$ cat src/rtl/balance_bcd_reader_pkg.sv
// balance_bcd_reader_pkg: shared widths, saturation limit and FSM encoding for the balance reader
package balance_bcd_reader_pkg;
    localparam int BAL_W = 27;
    localparam int NDIG  = 8;
    localparam int DIG_W = 4 * NDIG;
    localparam int CNT_W = $clog2(BAL_W + 1);
    localparam logic [BAL_W-1:0] MAX_BAL = BAL_W'(10 ** NDIG - 1);
    typedef logic [3:0] bcd_digit_t;
    typedef enum logic [1:0] {IDLE, LOAD, SHIFT, COMMIT} state_e;
endpackage

$ cat src/rtl/balance_bcd_reader_if.sv
// balance_bcd_reader_if: balance/request inputs and committed BCD display outputs
interface balance_bcd_reader_if;
    import balance_bcd_reader_pkg::*;
    logic [BAL_W-1:0] balance;
    logic             req;
    logic [DIG_W-1:0] digits;
    logic             ovf;
    logic             busy;
    logic             done;
    modport master (output balance, req, input digits, ovf, busy, done);
    modport slave  (input balance, req, output digits, ovf, busy, done);
endinterface

$ cat src/rtl/balance_bcd_reader_bcd_add3.sv
// bcd_add3: double-dabble digit correction, adds 3 to any digit of 5 or more
module bcd_add3
    import balance_bcd_reader_pkg::*;
(
    input  bcd_digit_t d_i,
    output bcd_digit_t d_o
);
    assign d_o = (d_i >= 4'd5) ? d_i + 4'd3 : d_i;
endmodule

$ cat src/rtl/balance_bcd_reader.sv
// balance_bcd_reader: samples the binary balance and converts it to committed packed BCD digits
module balance_bcd_reader
    import balance_bcd_reader_pkg::*;
#(
    parameter int REFRESH_CYCLES = 100000
)
(
    input  logic                 clk,
    input  logic                 rst_n,
    balance_bcd_reader_if.slave  bus
);
    localparam int RW = (REFRESH_CYCLES > 1) ? $clog2(REFRESH_CYCLES) : 1;
    localparam logic [RW-1:0] REF_LAST = (REFRESH_CYCLES > 0) ? RW'(REFRESH_CYCLES - 1) : '0;

    state_e           state_q, state_d;
    logic [CNT_W-1:0] cnt_q, cnt_d;
    logic [BAL_W-1:0] sat_q, sat_d;
    logic [DIG_W-1:0] bcd_q, bcd_d, bcd_adj;
    logic [DIG_W-1:0] digits_q, digits_d;
    logic [RW-1:0]    ref_q, ref_d;
    logic             ovf_q, ovf_d, ovf_nx_q, ovf_nx_d;
    logic             done_q, done_d, pend_q, pend_d;
    logic             tick, over;

    genvar g;
    generate
        for (g = 0; g < NDIG; g++) begin : g_add3
            bcd_add3 u_add3 (.d_i(bcd_q[4*g +: 4]), .d_o(bcd_adj[4*g +: 4]));
        end
    endgenerate

    // Next-state logic: FSM, shift-add-3 datapath, pending merge and free-running refresh timer
    always_comb begin
        tick     = (REFRESH_CYCLES > 0) && (ref_q == REF_LAST);
        ref_d    = (tick || REFRESH_CYCLES == 0) ? '0 : ref_q + 1'b1;
        over     = bus.balance > MAX_BAL;
        pend_d   = (state_q == IDLE) ? 1'b0 : (pend_q | bus.req | tick);
        state_d  = state_q;
        cnt_d    = cnt_q;
        sat_d    = sat_q;
        bcd_d    = bcd_q;
        digits_d = digits_q;
        ovf_d    = ovf_q;
        ovf_nx_d = ovf_nx_q;
        done_d   = 1'b0;
        case (state_q)
            IDLE:    state_d = (bus.req | pend_q | tick) ? LOAD : IDLE;
            LOAD: begin
                sat_d    = over ? MAX_BAL : bus.balance;
                ovf_nx_d = over;
                bcd_d    = '0;
                cnt_d    = CNT_W'(BAL_W);
                state_d  = SHIFT;
            end
            SHIFT: begin
                bcd_d   = {bcd_adj[DIG_W-2:0], sat_q[BAL_W-1]};
                sat_d   = {sat_q[BAL_W-2:0], 1'b0};
                cnt_d   = cnt_q - 1'b1;
                state_d = (cnt_q == CNT_W'(1)) ? COMMIT : SHIFT;
            end
            COMMIT: begin
                digits_d = bcd_q;
                ovf_d    = ovf_nx_q;
                done_d   = 1'b1;
                state_d  = IDLE;
            end
            default: state_d = IDLE;
        endcase
    end

    // State and output registers; reset aborts any conversion and clears the display
    always_ff @(posedge clk or negedge rst_n) begin
        if (!rst_n) begin
            state_q  <= IDLE;
            cnt_q    <= '0;
            sat_q    <= '0;
            bcd_q    <= '0;
            digits_q <= '0;
            ref_q    <= '0;
            ovf_q    <= 1'b0;
            ovf_nx_q <= 1'b0;
            done_q   <= 1'b0;
            pend_q   <= 1'b0;
        end else begin
            state_q  <= state_d;
            cnt_q    <= cnt_d;
            sat_q    <= sat_d;
            bcd_q    <= bcd_d;
            digits_q <= digits_d;
            ref_q    <= ref_d;
            ovf_q    <= ovf_d;
            ovf_nx_q <= ovf_nx_d;
            done_q   <= done_d;
            pend_q   <= pend_d;
        end
    end

    assign bus.digits = digits_q;
    assign bus.ovf    = ovf_q;
    assign bus.busy   = (state_q != IDLE);
    assign bus.done   = done_q;
endmodule
$ cat src/flat_wrapper.sv
// flat-port wrapper written by rule: the top's interface ports become plain ports
module balance_bcd_reader_flat import balance_bcd_reader_pkg::*;
#(
    parameter int REFRESH_CYCLES = 100000
)
  (clk, rst_n, bus_balance, bus_req, bus_digits, bus_ovf, bus_busy, bus_done);
  balance_bcd_reader_if bus_i ();
  input  logic clk;
  input  logic rst_n;
  input wire logic [$bits(bus_i.balance)-1:0] bus_balance;
  input wire logic [$bits(bus_i.req)-1:0] bus_req;
  output wire logic [$bits(bus_i.digits)-1:0] bus_digits;
  output wire logic [$bits(bus_i.ovf)-1:0] bus_ovf;
  output wire logic [$bits(bus_i.busy)-1:0] bus_busy;
  output wire logic [$bits(bus_i.done)-1:0] bus_done;
  assign bus_i.balance = bus_balance;
  assign bus_i.req = bus_req;
  assign bus_digits = bus_i.digits;
  assign bus_ovf = bus_i.ovf;
  assign bus_busy = bus_i.busy;
  assign bus_done = bus_i.done;
  balance_bcd_reader #(.REFRESH_CYCLES(REFRESH_CYCLES)) u_core (.clk(clk), .rst_n(rst_n), .bus(bus_i));
endmodule
$ cat config.mk
export PLATFORM = ihp-sg13g2
export DESIGN_NAME = balance_bcd_reader_flat
export DESIGN_NICKNAME = d
export VERILOG_FILES = /design/src/rtl/balance_bcd_reader_pkg.sv /design/src/rtl/balance_bcd_reader_if.sv /design/src/rtl/balance_bcd_reader_bcd_add3.sv /design/src/rtl/balance_bcd_reader.sv /design/src/flat_wrapper.sv
export SDC_FILE = /design/constraint.sdc
export NUM_CORES = 1
export LEC_CHECK = 0
export ABC_AREA = 1
export BUFFER_PORTS_ARGS = -buffer_cell sg13g2_buf_4
export CORE_UTILIZATION = 40
export DETAILED_ROUTE_END_ITERATION = 6
export PLACE_DENSITY = 0.62
export SYNTH_ARGS = -nofsm -noshare
export SYNTH_HDL_FRONTEND = slang
export SYNTH_SLANG_ARGS = --single-unit
$ cat constraint.sdc
create_clock -name clk -period 4 [get_ports clk]
set_input_delay 0.4 -clock clk [delete_from_list [all_inputs] [get_ports clk]]
set_output_delay 0.4 -clock clk [all_outputs]
set_load 0.01 [all_outputs]
==> flow_metrics.tcl, run 1 <==
set metrics [dict create \
    row_count 40 \
    tightest_slew_ns 0.331 \
    syn_avg_cell_area_um2 16.9 \
    startpoint_type "flip-flop" \
    finalSetupViolations 0 \
    cts_buffers 49 \
    hold_violations 0 \
    n_fill_cell 1298 \
    post_cts_resized 0 \
    synthTopCellsByArea "dfrbpq_1 61%, o21ai_1 7.9%, nand2_1 7.6%" \
    pwr-share-comb_pct 13.9 \
    clock_skew_ns 0.00799 \
    clock-root-buffer "buf_8" \
    tapCellCount 0 \
    ir_drop_mv 9.52 \
    cts_max_level 5 \
    viasPerCell 5.90 \
    start_util_pct 41.1 \
    antennaDiodeCount 0 \
    violations "max-fanout violations" \
    hold_ws_ns 0.232 \
    power-per-cell-area_nw_per_um2 355 \
    syn_area_um2 9590 \
    grt_pass1_vias 4469 \
    worstSetupEndpointType "flip-flop" \
    cpMostUsedCell "nor3_2" \
    fmax_ghz 0.613 \
    slew_viol_final 0 \
    cts_setup_buffers 0 \
    portBuffers 64 \
    fin_area_um2 12200 \
    maxCapViolCount 0 \
    worstSetupPathType "reg2reg" \
    die_area_um2 36100 \
    critical_path.max_stage_delay_ns 0.28 \
    wl_per_cell_um 23.9 \
    post-route-drc-count 0 \
    yosysTopAreaCellShare_pct 60.8 \
    clkSinkCount 119 \
    hold_class "in2reg" \
    critPathArrivalTime_ns 1.87 \
    power.internal_mw 3.47 \
    coreArea_um2 23400 \
    drive_gt1_share_pct 17.0 \
    crit_path_max_fanout 4 \
    dp_hpwl_um 12500 \
    gp_congestion 0.530 \
    grt_setup_unrepaired "no" \
    relSlewSlack_pct 86.8 \
    switchingPower_mw 0.872 \
    drt_iter0_drc 237 \
    tns_ns 0 \
    clkPwrFrac_pct 38.0 \
    die-height_um 190 \
    p_leak_nw 786 \
    ys_seq_area_share_pct 60.8 \
    critPathRequiredTime_ns 4.24 \
    yosys.cell_types.count 26 \
    cts.clk_slew.worst_paths_ns 0.02 \
    regArea_um2 5830 \
    io-pin-count 65 \
    ant_nets 0 \
    grt_max_degree 17 \
    track_usage_pct 6.62 \
    cts_tree "built" \
    p_sw_share_pct 20.1 \
    seq_power_share_pct 48.1 \
    antenna_found_initial 0 \
    grt_pass1_wl_um 28000 \
    fanout_violations 1 \
    nets 735 \
    syn_inst 568 \
    synth_warnings 1 \
    routed_wl_um 17000 \
    multi_input_area_um2 3210 \
    ys_ff_latch 119 \
    cts_buffer_depth 3 \
    cts_hold_buf 0 \
    worst_path_max_delay_cell "nand4_1" \
    place_area_um2 10700 \
    cp_cell_sequence "nand2_2 -> nor3_2 -> nand4_1 -> nor3_2 -> nand4_1 -> nor3_2 -> nand2_2 -> nand2b_2 -> nor2b_2" \
    syn_to_final_growth_pct 27.5 \
    grt-ovfl-total 0 \
    drt_first_pass_iters 4 \
    dieWidth_um 190 \
    finalCritPeriodShare_pct 40.8 \
    final_util_pct 52.4 \
    clk_latency_ns 0.37 \
    synth.largest_area_cell "dfrbpq_1" \
    outcome "complete, but fails checks" \
    period_needed_ns 1.63 \
    syn_nets 598 \
    num_vias 4198 \
]
-- metrics by stage --
step | worst slack (ns) | total power [mW] | instances
after floorplan | 2.62 | 2.39 | 568
after global placement | 2.39 | 2.70 | 654
after detailed placement | 2.33 | 2.71 | 654
after CTS | 2.35 | 4.38 | 712
after global routing | 2.18 | 4.52 | 712
final | 2.37 | 4.34 | 712
-- registers in the layout, summed over array words and instances (netlist names) --
register and cells:
u_core.bcd_q 32, u_core.state_q 2, u_core.bus.done 1, u_core.cnt_q 5
u_core.pend_q 1, u_core.sat_q 27, u_core.bus.ovf 1, u_core.ovf_nx_q 1
u_core.ref_q 17, u_core.bus.digits 32
-- worst max-delay path, delay by kind of cell (launching register included) --
family | cells | cell delay [ns]
DFF | 1 | 0.20
and+or+nand+nor | 9 | 1.30
-- routing by layer --
layer | part of all wire [%] | GRT usage, % | routed length [um]
Metal3 | 44 | 10.7 | 7530
Metal4 | 0.65 | 0 | 111
Metal5 | 0 | 0 | 0
Metal2 | 55 | 16.4 | 9360
-- synth_stat cells --
library cell and n:
xor2_1 3, inv_1 65, inv_2 1, nand2b_1 2, nor4_1 2, nand3_1 34, nand3b_1 2, nor2b_2 1
nand4_1 3, a21oi_1 17, and2_1 3, nand2b_2 1, nand2_2 2, nor3_2 3, dfrbpq_1 119, o21ai_1 84
buf_1 27, and3_1 2, nand2_1 101, a22oi_1 34, nor3_1 9, mux2_1 2, nor2_1 32, nor2b_1 7
and4_1 1, xnor2_1 11
-- layout make-up --
class | count | share of cell area [%]
Clock buffer | 49 | 12.3
Sequential cell | 119 | 47.6
Inverter | 66 | 2.95
Timing Repair Buffer | 113 | 10.5
Multi-Input combinational cell | 356 | 26.2
Clock inverter | 9 | 0.400
-- cell usage in the layout (no fill, tap or decap) --
| cell | instances |
|---|---|
| nor4_1 | 2 |
| buf_8 | 33 |
| and4_1 | 1 |
| nand2_1 | 101 |
| nand2_2 | 2 |
| xnor2_1 | 11 |
| nor3_1 | 9 |
| nand3b_1 | 2 |
| a21oi_1 | 17 |
| nand2b_2 | 1 |
| dfrbpq_1 | 119 |
| and2_1 | 3 |
| buf_1 | 49 |
| nor2_1 | 32 |
| xor2_1 | 3 |
| mux2_1 | 2 |
| buf_4 | 64 |
| a22oi_1 | 34 |
| nand2b_1 | 2 |
| buf_16 | 16 |
| inv_1 | 74 |
| nor2b_1 | 7 |
| inv_2 | 1 |
| nand4_1 | 3 |
| nor3_2 | 3 |
| nor2b_2 | 1 |
| and3_1 | 2 |
| o21ai_1 | 84 |
| nand3_1 | 34 |
-- cell families after synthesis --
group | Yosys count | share of synthesized area [%]
xor gates and xnor gates | 14 | 2.12
DFF | 119 | 60.8
AOI/OAI and AO/OA | 135 | 13.4
buffers and inverters | 93 | 5.81
and+or+nand+nor | 205 | 17.5
muxes | 2 | 0.378
-- power groups by stage --
stage               clock network (mW)  logic, mW  registers (mW)
global placement                     0      0.602            2.09
detailed placement                   0      0.606            2.10
floorplan                            0      0.287            2.10
finish                            1.65      0.603            2.09
CTS                               1.67      0.613            2.09
global route                      1.73      0.676            2.11
-- worst paths after layout --
path,from,to,slack (ns),cells after the start
hold reg to reg,u_core.ref_q[0],u_core.ref_q[0],0.28,1
min in group asynchronous,rst_n,u_core.bcd_q[8],0.25,1
max in group asynchronous,rst_n,u_core.bus.digits[17],2.94,4
setup / recovery,u_core.ref_q[0],u_core.ref_q[16],2.37,9
hold / removal,bus_balance[25],u_core.sat_q[25],0.23,3
setup reg to reg,u_core.ref_q[0],u_core.ref_q[16],2.37,9
No activity file was read; power rests on OpenSTA's default activity.
==> run 2: changes to the inputs <==
--- a/config.mk
+++ b/config.mk
@@ -9,7 +9,7 @@
 export BUFFER_PORTS_ARGS = -buffer_cell sg13g2_buf_4
 export CORE_UTILIZATION = 40
 export DETAILED_ROUTE_END_ITERATION = 6
-export PLACE_DENSITY = 0.62
+export PLACE_DENSITY = 0.64
 export SYNTH_ARGS = -nofsm -noshare
 export SYNTH_HDL_FRONTEND = slang
 export SYNTH_SLANG_ARGS = --single-unit
==> constraint.sdc (replaced) <==
create_clock -name clk -period 1.4 [get_ports clk]
set_input_delay 0.14 -clock clk [delete_from_list [all_inputs] [get_ports clk]]
set_output_delay 0.14 -clock clk [all_outputs]
set_load 0.01 [all_outputs]
==> flow_metrics.tcl, run 2 (synthesis gave the netlist of run 1 again) <==
set metrics [dict create \
    wl_per_cell_um 23.3 \
    die-height_um 190 \
    cts_tree "built" \
    worstReg2RegEnd "u_core.ref_q[16]" \
    p_sw_share_pct 20.0 \
    busiest_layer "Metal2" \
    cpMostUsedCell "nor3_2" \
    tns_ns 0 \
    coreArea_um2 23400 \
    fmax_ghz 0.779 \
    wl_metal3_um 7660 \
    hold_class "in2reg" \
    clock_skew_ns 0.00670 \
    drive_gt1_share_pct 17.9 \
    grtUsagemetal2_pct 17.0 \
    violations "max-fanout violations" \
    tapCellCount 0 \
    outcome "complete, but fails checks" \
    post-route-drc-count 0 \
    metal3_usage_pct 10.5 \
    cts_buffer_depth 3 \
    clkSinkCount 119 \
    grt-ovfl-total 0 \
    critical_path.max_stage_delay_ns 0.19 \
    row_count 40 \
    portBuffers 64 \
    slew_viol_final 0 \
    pwr-share-comb_pct 14.2 \
    layout_commonest_cell "dfrbpq_1" \
    wl_metal4_um 299 \
    metal4_usage_pct 0.0618 \
    wl_metal2_um 9600 \
    syn_to_final_growth_pct 33.3 \
    grt_setup_unrepaired "no" \
    period_needed_ns 1.28 \
    worstSetupEndpointType "flip-flop" \
    viasPerCell 5.85 \
    ant_nets 0 \
    track_usage_pct 6.73 \
    whs_endpoint "u_core.sat_q[20]" \
    worst_path_max_delay_cell "dfrbpq_1" \
    dieWidth_um 190 \
    n_fill_cell 1256 \
    finalSetupViolations 0 \
    drt_iter0_drc 255 \
    die_area_um2 36100 \
    grt_pass1_vias 4581 \
    hold_ws_ns 0.0166 \
    crit_path_max_fanout 4 \
    finalCritPeriodShare_pct 91.7 \
    cts_buffers 49 \
    cp_cell_sequence "nand2_2 -> nor3_2 -> nand4_1 -> nor3_2 -> nand4_1 -> nor3_2 -> nand2_2 -> nand2b_2 -> nor2b_2" \
    num_vias 4411 \
    ir_drop_mv 14.7 \
    critPathRequiredTime_ns 1.64 \
    fanout_violations 1 \
    io-pin-count 65 \
    seq_power_share_pct 48.0 \
    cts_max_level 5 \
    start_util_pct 41.1 \
    antenna_found_initial 0 \
    min_delay_path_depth 3 \
    antennaDiodeCount 0 \
    startpoint_type "flip-flop" \
    min_from "bus_balance[20]" \
    hold_violations 0 \
    cts.clk_slew.worst_paths_ns 0.02 \
    switchingPower_mw 2.49 \
    grt_max_degree 17 \
    maxCapViolCount 0 \
    regToRegSetupSlack_ns 0.12 \
    final_cell_mix "118 x dfrbpq_1, 101 x nand2_1, 84 x o21ai_1" \
    drt_first_pass_iters 4 \
    reg2reg_depth 9 \
    clock-root-buffer "buf_8" \
    dp_hpwl_um 12700 \
    routed_wl_um 17600 \
    clk_latency_ns 0.36 \
    clkPwrFrac_pct 37.8 \
    relSlewSlack_pct 87.1 \
    power.internal_mw 9.95 \
    worstSetupPathType "reg2reg" \
    power-per-cell-area_nw_per_um2 973 \
    rr_startpoint "u_core.ref_q[1]" \
    tightest_slew_ns 0.323 \
    gp_congestion 0.518 \
    critPathArrivalTime_ns 1.53 \
    grt_pass1_wl_um 28500 \
    p_leak_nw 768 \
    nets 777 \
]
run 2: power groups by stage:
stage / Combinational (mW) / Clock (mW) / Sequential (mW)
6_report: 1.76 / 4.70 / 5.97
5_1_grt: 1.97 / 4.92 / 6.04
3_5_place_dp: 1.73 / 0 / 6.01
4_1_cts: 1.79 / 4.74 / 5.98
2_1_floorplan: 0.820 / 0 / 6.01
3_3_place_gp: 1.69 / 0 / 5.98
run 2: area by class of cell:
| cell class | count | area [um^2] | share of cell area, % |
|---|---|---|---|
| Sequential cell | 119 | 5830 | 45.6 |
| Multi-Input combinational cell | 356 | 3210 | 25.1 |
| Timing Repair Buffer | 155 | 1830 | 14.3 |
| Clock buffer | 49 | 1500 | 11.8 |
| Inverter | 66 | 361 | 2.82 |
| Clock inverter | 9 | 49.0 | 0.383 |
run 2: per-layer routing:
metal   vias to the layer above  share of wire, %
Metal5                        -                 0
Metal4                        0               1.7
Metal3                       61                44
Metal2                     1990                55
Metal1                     2360                 -
run 2: timing repair:
item | CTS | global route
endpoints found under the hold margin | 25 | 0
gates resized for setup | 0 | 2
hold buffers | 23 | 0
endpoints found under the setup margin | 0 | 4
setup buffers | 0 | 1
run 2: how the worst max path moves through the flow:
stage,startpoint,to,slack [ns],cells past startpoint
global placement,u_core.ref_q[0],u_core.ref_q[16],0.11,9
finish,u_core.ref_q[1],u_core.ref_q[16],0.12,9
CTS,u_core.ref_q[0],u_core.ref_q[16],0.07,9
detailed placement,u_core.ref_q[0],u_core.ref_q[16],0.08,9
global route,u_core.ref_q[1],u_core.ref_q[16],0.01,9
floorplan,u_core.ref_q[0],u_core.ref_q[16],0.02,9
run 2: worst max-delay path, delay by kind of cell, from the launching register on:
kind / cells / cell delay [ns]
DFF: 1 / 0.19
and+or+nand+nor: 9 / 0.98
run 2: metrics by stage:
step           setup WS, ns  area, um^2  std cells  power [mW]  utilization [%]
2_1_floorplan        0.0200        9590        568        6.83                -
3_3_place_gp          0.113       10800        672        7.68             46.4
3_5_place_dp         0.0835       10800        672        7.75             46.4
4_1_cts              0.0668       12800        753        12.5             54.7
5_1_grt              0.0109       12800        754        12.9             54.7
6_report              0.116       12800        754        12.4             54.7
==> run 3: changes to the inputs <==
--- a/config.mk
+++ b/config.mk
@@ -7,9 +7,11 @@
 export LEC_CHECK = 0
 export ABC_AREA = 1
 export BUFFER_PORTS_ARGS = -buffer_cell sg13g2_buf_4
+export CAP_MARGIN = 20
 export CORE_UTILIZATION = 40
 export DETAILED_ROUTE_END_ITERATION = 6
 export PLACE_DENSITY = 0.64
+export RECOVER_POWER = 100
 export SYNTH_ARGS = -nofsm -noshare
 export SYNTH_HDL_FRONTEND = slang
 export SYNTH_SLANG_ARGS = --single-unit
==> flow_metrics.tcl, run 3 (synthesis gave the netlist of run 1 again) <==
set metrics [dict create \
    outcome "complete, but fails checks" \
    violations "max-fanout violations" \
    hold_ws_ns 0.0165 \
    grt_max_degree 17 \
    reg2reg_depth 9 \
    viasPerCell 5.87 \
    drt_first_pass_iters 4 \
    wl_per_cell_um 23.3 \
    start_util_pct 41.1 \
    hold_violations 0 \
    fmax_ghz 0.778 \
    cts.clk_slew.worst_paths_ns 0.02 \
    ant_nets 0 \
    whs_endpoint "u_core.sat_q[20]" \
    ir_drop_mv 14.6 \
    antenna_found_initial 0 \
    dieWidth_um 190 \
    dp_hpwl_um 12700 \
    finalSetupViolations 0 \
    cts_tree "built" \
    slew_viol_final 0 \
    p_leak_nw 767 \
    critPathRequiredTime_ns 1.64 \
    syn_to_final_growth_pct 32.2 \
    worstSetupPathType "reg2reg" \
    die_area_um2 36100 \
    cts_max_level 5 \
    power-per-cell-area_nw_per_um2 967 \
    drt_iter0_drc 262 \
    routed_wl_um 17600 \
    clkSinkCount 119 \
    grt_pass1_wl_um 28500 \
    crit_path_max_fanout 4 \
    clock_skew_ns 0.00668 \
    grt-ovfl-total 0 \
    antennaDiodeCount 0 \
    cts_buffers 49 \
    maxCapViolCount 0 \
    rr_startpoint "u_core.ref_q[1]" \
    track_usage_pct 6.73 \
    relSlewSlack_pct 87.7 \
    power_mw 12.3 \
    io-pin-count 65 \
    worstSetupEndpointType "flip-flop" \
    worstReg2RegEnd "u_core.ref_q[16]" \
    tapCellCount 0 \
    gp_congestion 0.518 \
    grt_pass1_vias 4581 \
    num_vias 4423 \
    drive_gt1_share_pct 11.9 \
    clock-root-buffer "buf_8" \
    nets 777 \
    fanout_violations 1 \
    n_fill_cell 1266 \
    post-route-drc-count 0 \
    portBuffers 64 \
    finalCritPeriodShare_pct 91.8 \
    min_delay_path_depth 3 \
    die-height_um 190 \
    regToRegSetupSlack_ns 0.11 \
    tightest_slew_ns 0.309 \
    clk_latency_ns 0.36 \
    layout_commonest_cell "dfrbpq_1" \
    coreArea_um2 23400 \
    final_cell_mix "118 x dfrbpq_1, 101 x nand2_1, 84 x o21ai_1" \
    tns_ns 0 \
    min_from "bus_balance[20]" \
    period_needed_ns 1.29 \
    grt_setup_unrepaired "no" \
    critPathArrivalTime_ns 1.53 \
    hold_class "in2reg" \
    cts_buffer_depth 3 \
    row_count 40 \
    startpoint_type "flip-flop" \
]
==> run 3: cell count changes in the layout (fill, tap and decap cells not counted) <==
cell / delta
buf_4: -38
dlygate4sd2_1: +26
buf_1: +19
buf_2: -7
==> run 3: cell type report <==
cell class | count | area [um^2] | share of cell area [%]
timing repair buffer | 155 | 1730 | 13.7
clock inverter | 9 | 49.0 | 0.386
clock buffer | 49 | 1500 | 11.9
sequential | 119 | 5830 | 46.0
multi-input combinational | 356 | 3210 | 25.3
inverter | 66 | 361 | 2.85
==> run 3: worst max-delay path, cell delays in order, from the launching register on <==
cell and delay (ns):
dfrbpq_1 0.19, nand2_2 0.08, nor3_2 0.08, nand4_1 0.17
nor3_2 0.11, nand4_1 0.16, nor3_2 0.16, nand2_2 0.09
nand2b_2 0.04, nor2b_2 0.09
==> run 3: per-layer routing <==
layer	global-route usage [%]	routed length (um)
Metal2	17.0	9630
Metal3	10.5	7630
Metal4	0.0618	291
Metal5	0	0
==> run 3: what timing repair did <==
action | CTS | global route
hold buffers | 23 | 0
endpoints found under the setup margin | 0 | 4
gates resized for setup | 0 | 2
hold endpoints to repair | 25 | 0
setup buffers | 0 | 1
==> run 3: how the worst max path moves through the flow <==
stage / cells past startpoint / start / end / slack [ns]
CTS: 9 / u_core.ref_q[0] / u_core.ref_q[16] / 0.07
finish: 9 / u_core.ref_q[1] / u_core.ref_q[16] / 0.11
global placement: 9 / u_core.ref_q[0] / u_core.ref_q[16] / 0.11
global route: 9 / u_core.ref_q[1] / u_core.ref_q[16] / 0.01
floorplan: 9 / u_core.ref_q[0] / u_core.ref_q[16] / 0.02
detailed placement: 9 / u_core.ref_q[0] / u_core.ref_q[16] / 0.08
==> run 3: per-stage QoR <==
| stage | std cells | util (%) | setup slack, ns | instance area [um^2] |
|---|---|---|---|---|
| floorplan | 568 | - | 0.0200 | 9590 |
| global placement | 672 | 46.4 | 0.113 | 10800 |
| detailed placement | 672 | 46.4 | 0.0835 | 10800 |
| CTS | 753 | 54.7 | 0.0668 | 12800 |
| global route | 754 | 54.3 | 0.0109 | 12700 |
| finish | 754 | 54.3 | 0.115 | 12700 |
==> run 3: power breakdown <==
group          switching, mW  internal [mW]
Clock                   1.30           3.40
Combinational          0.869          0.773
Sequential             0.282           5.65
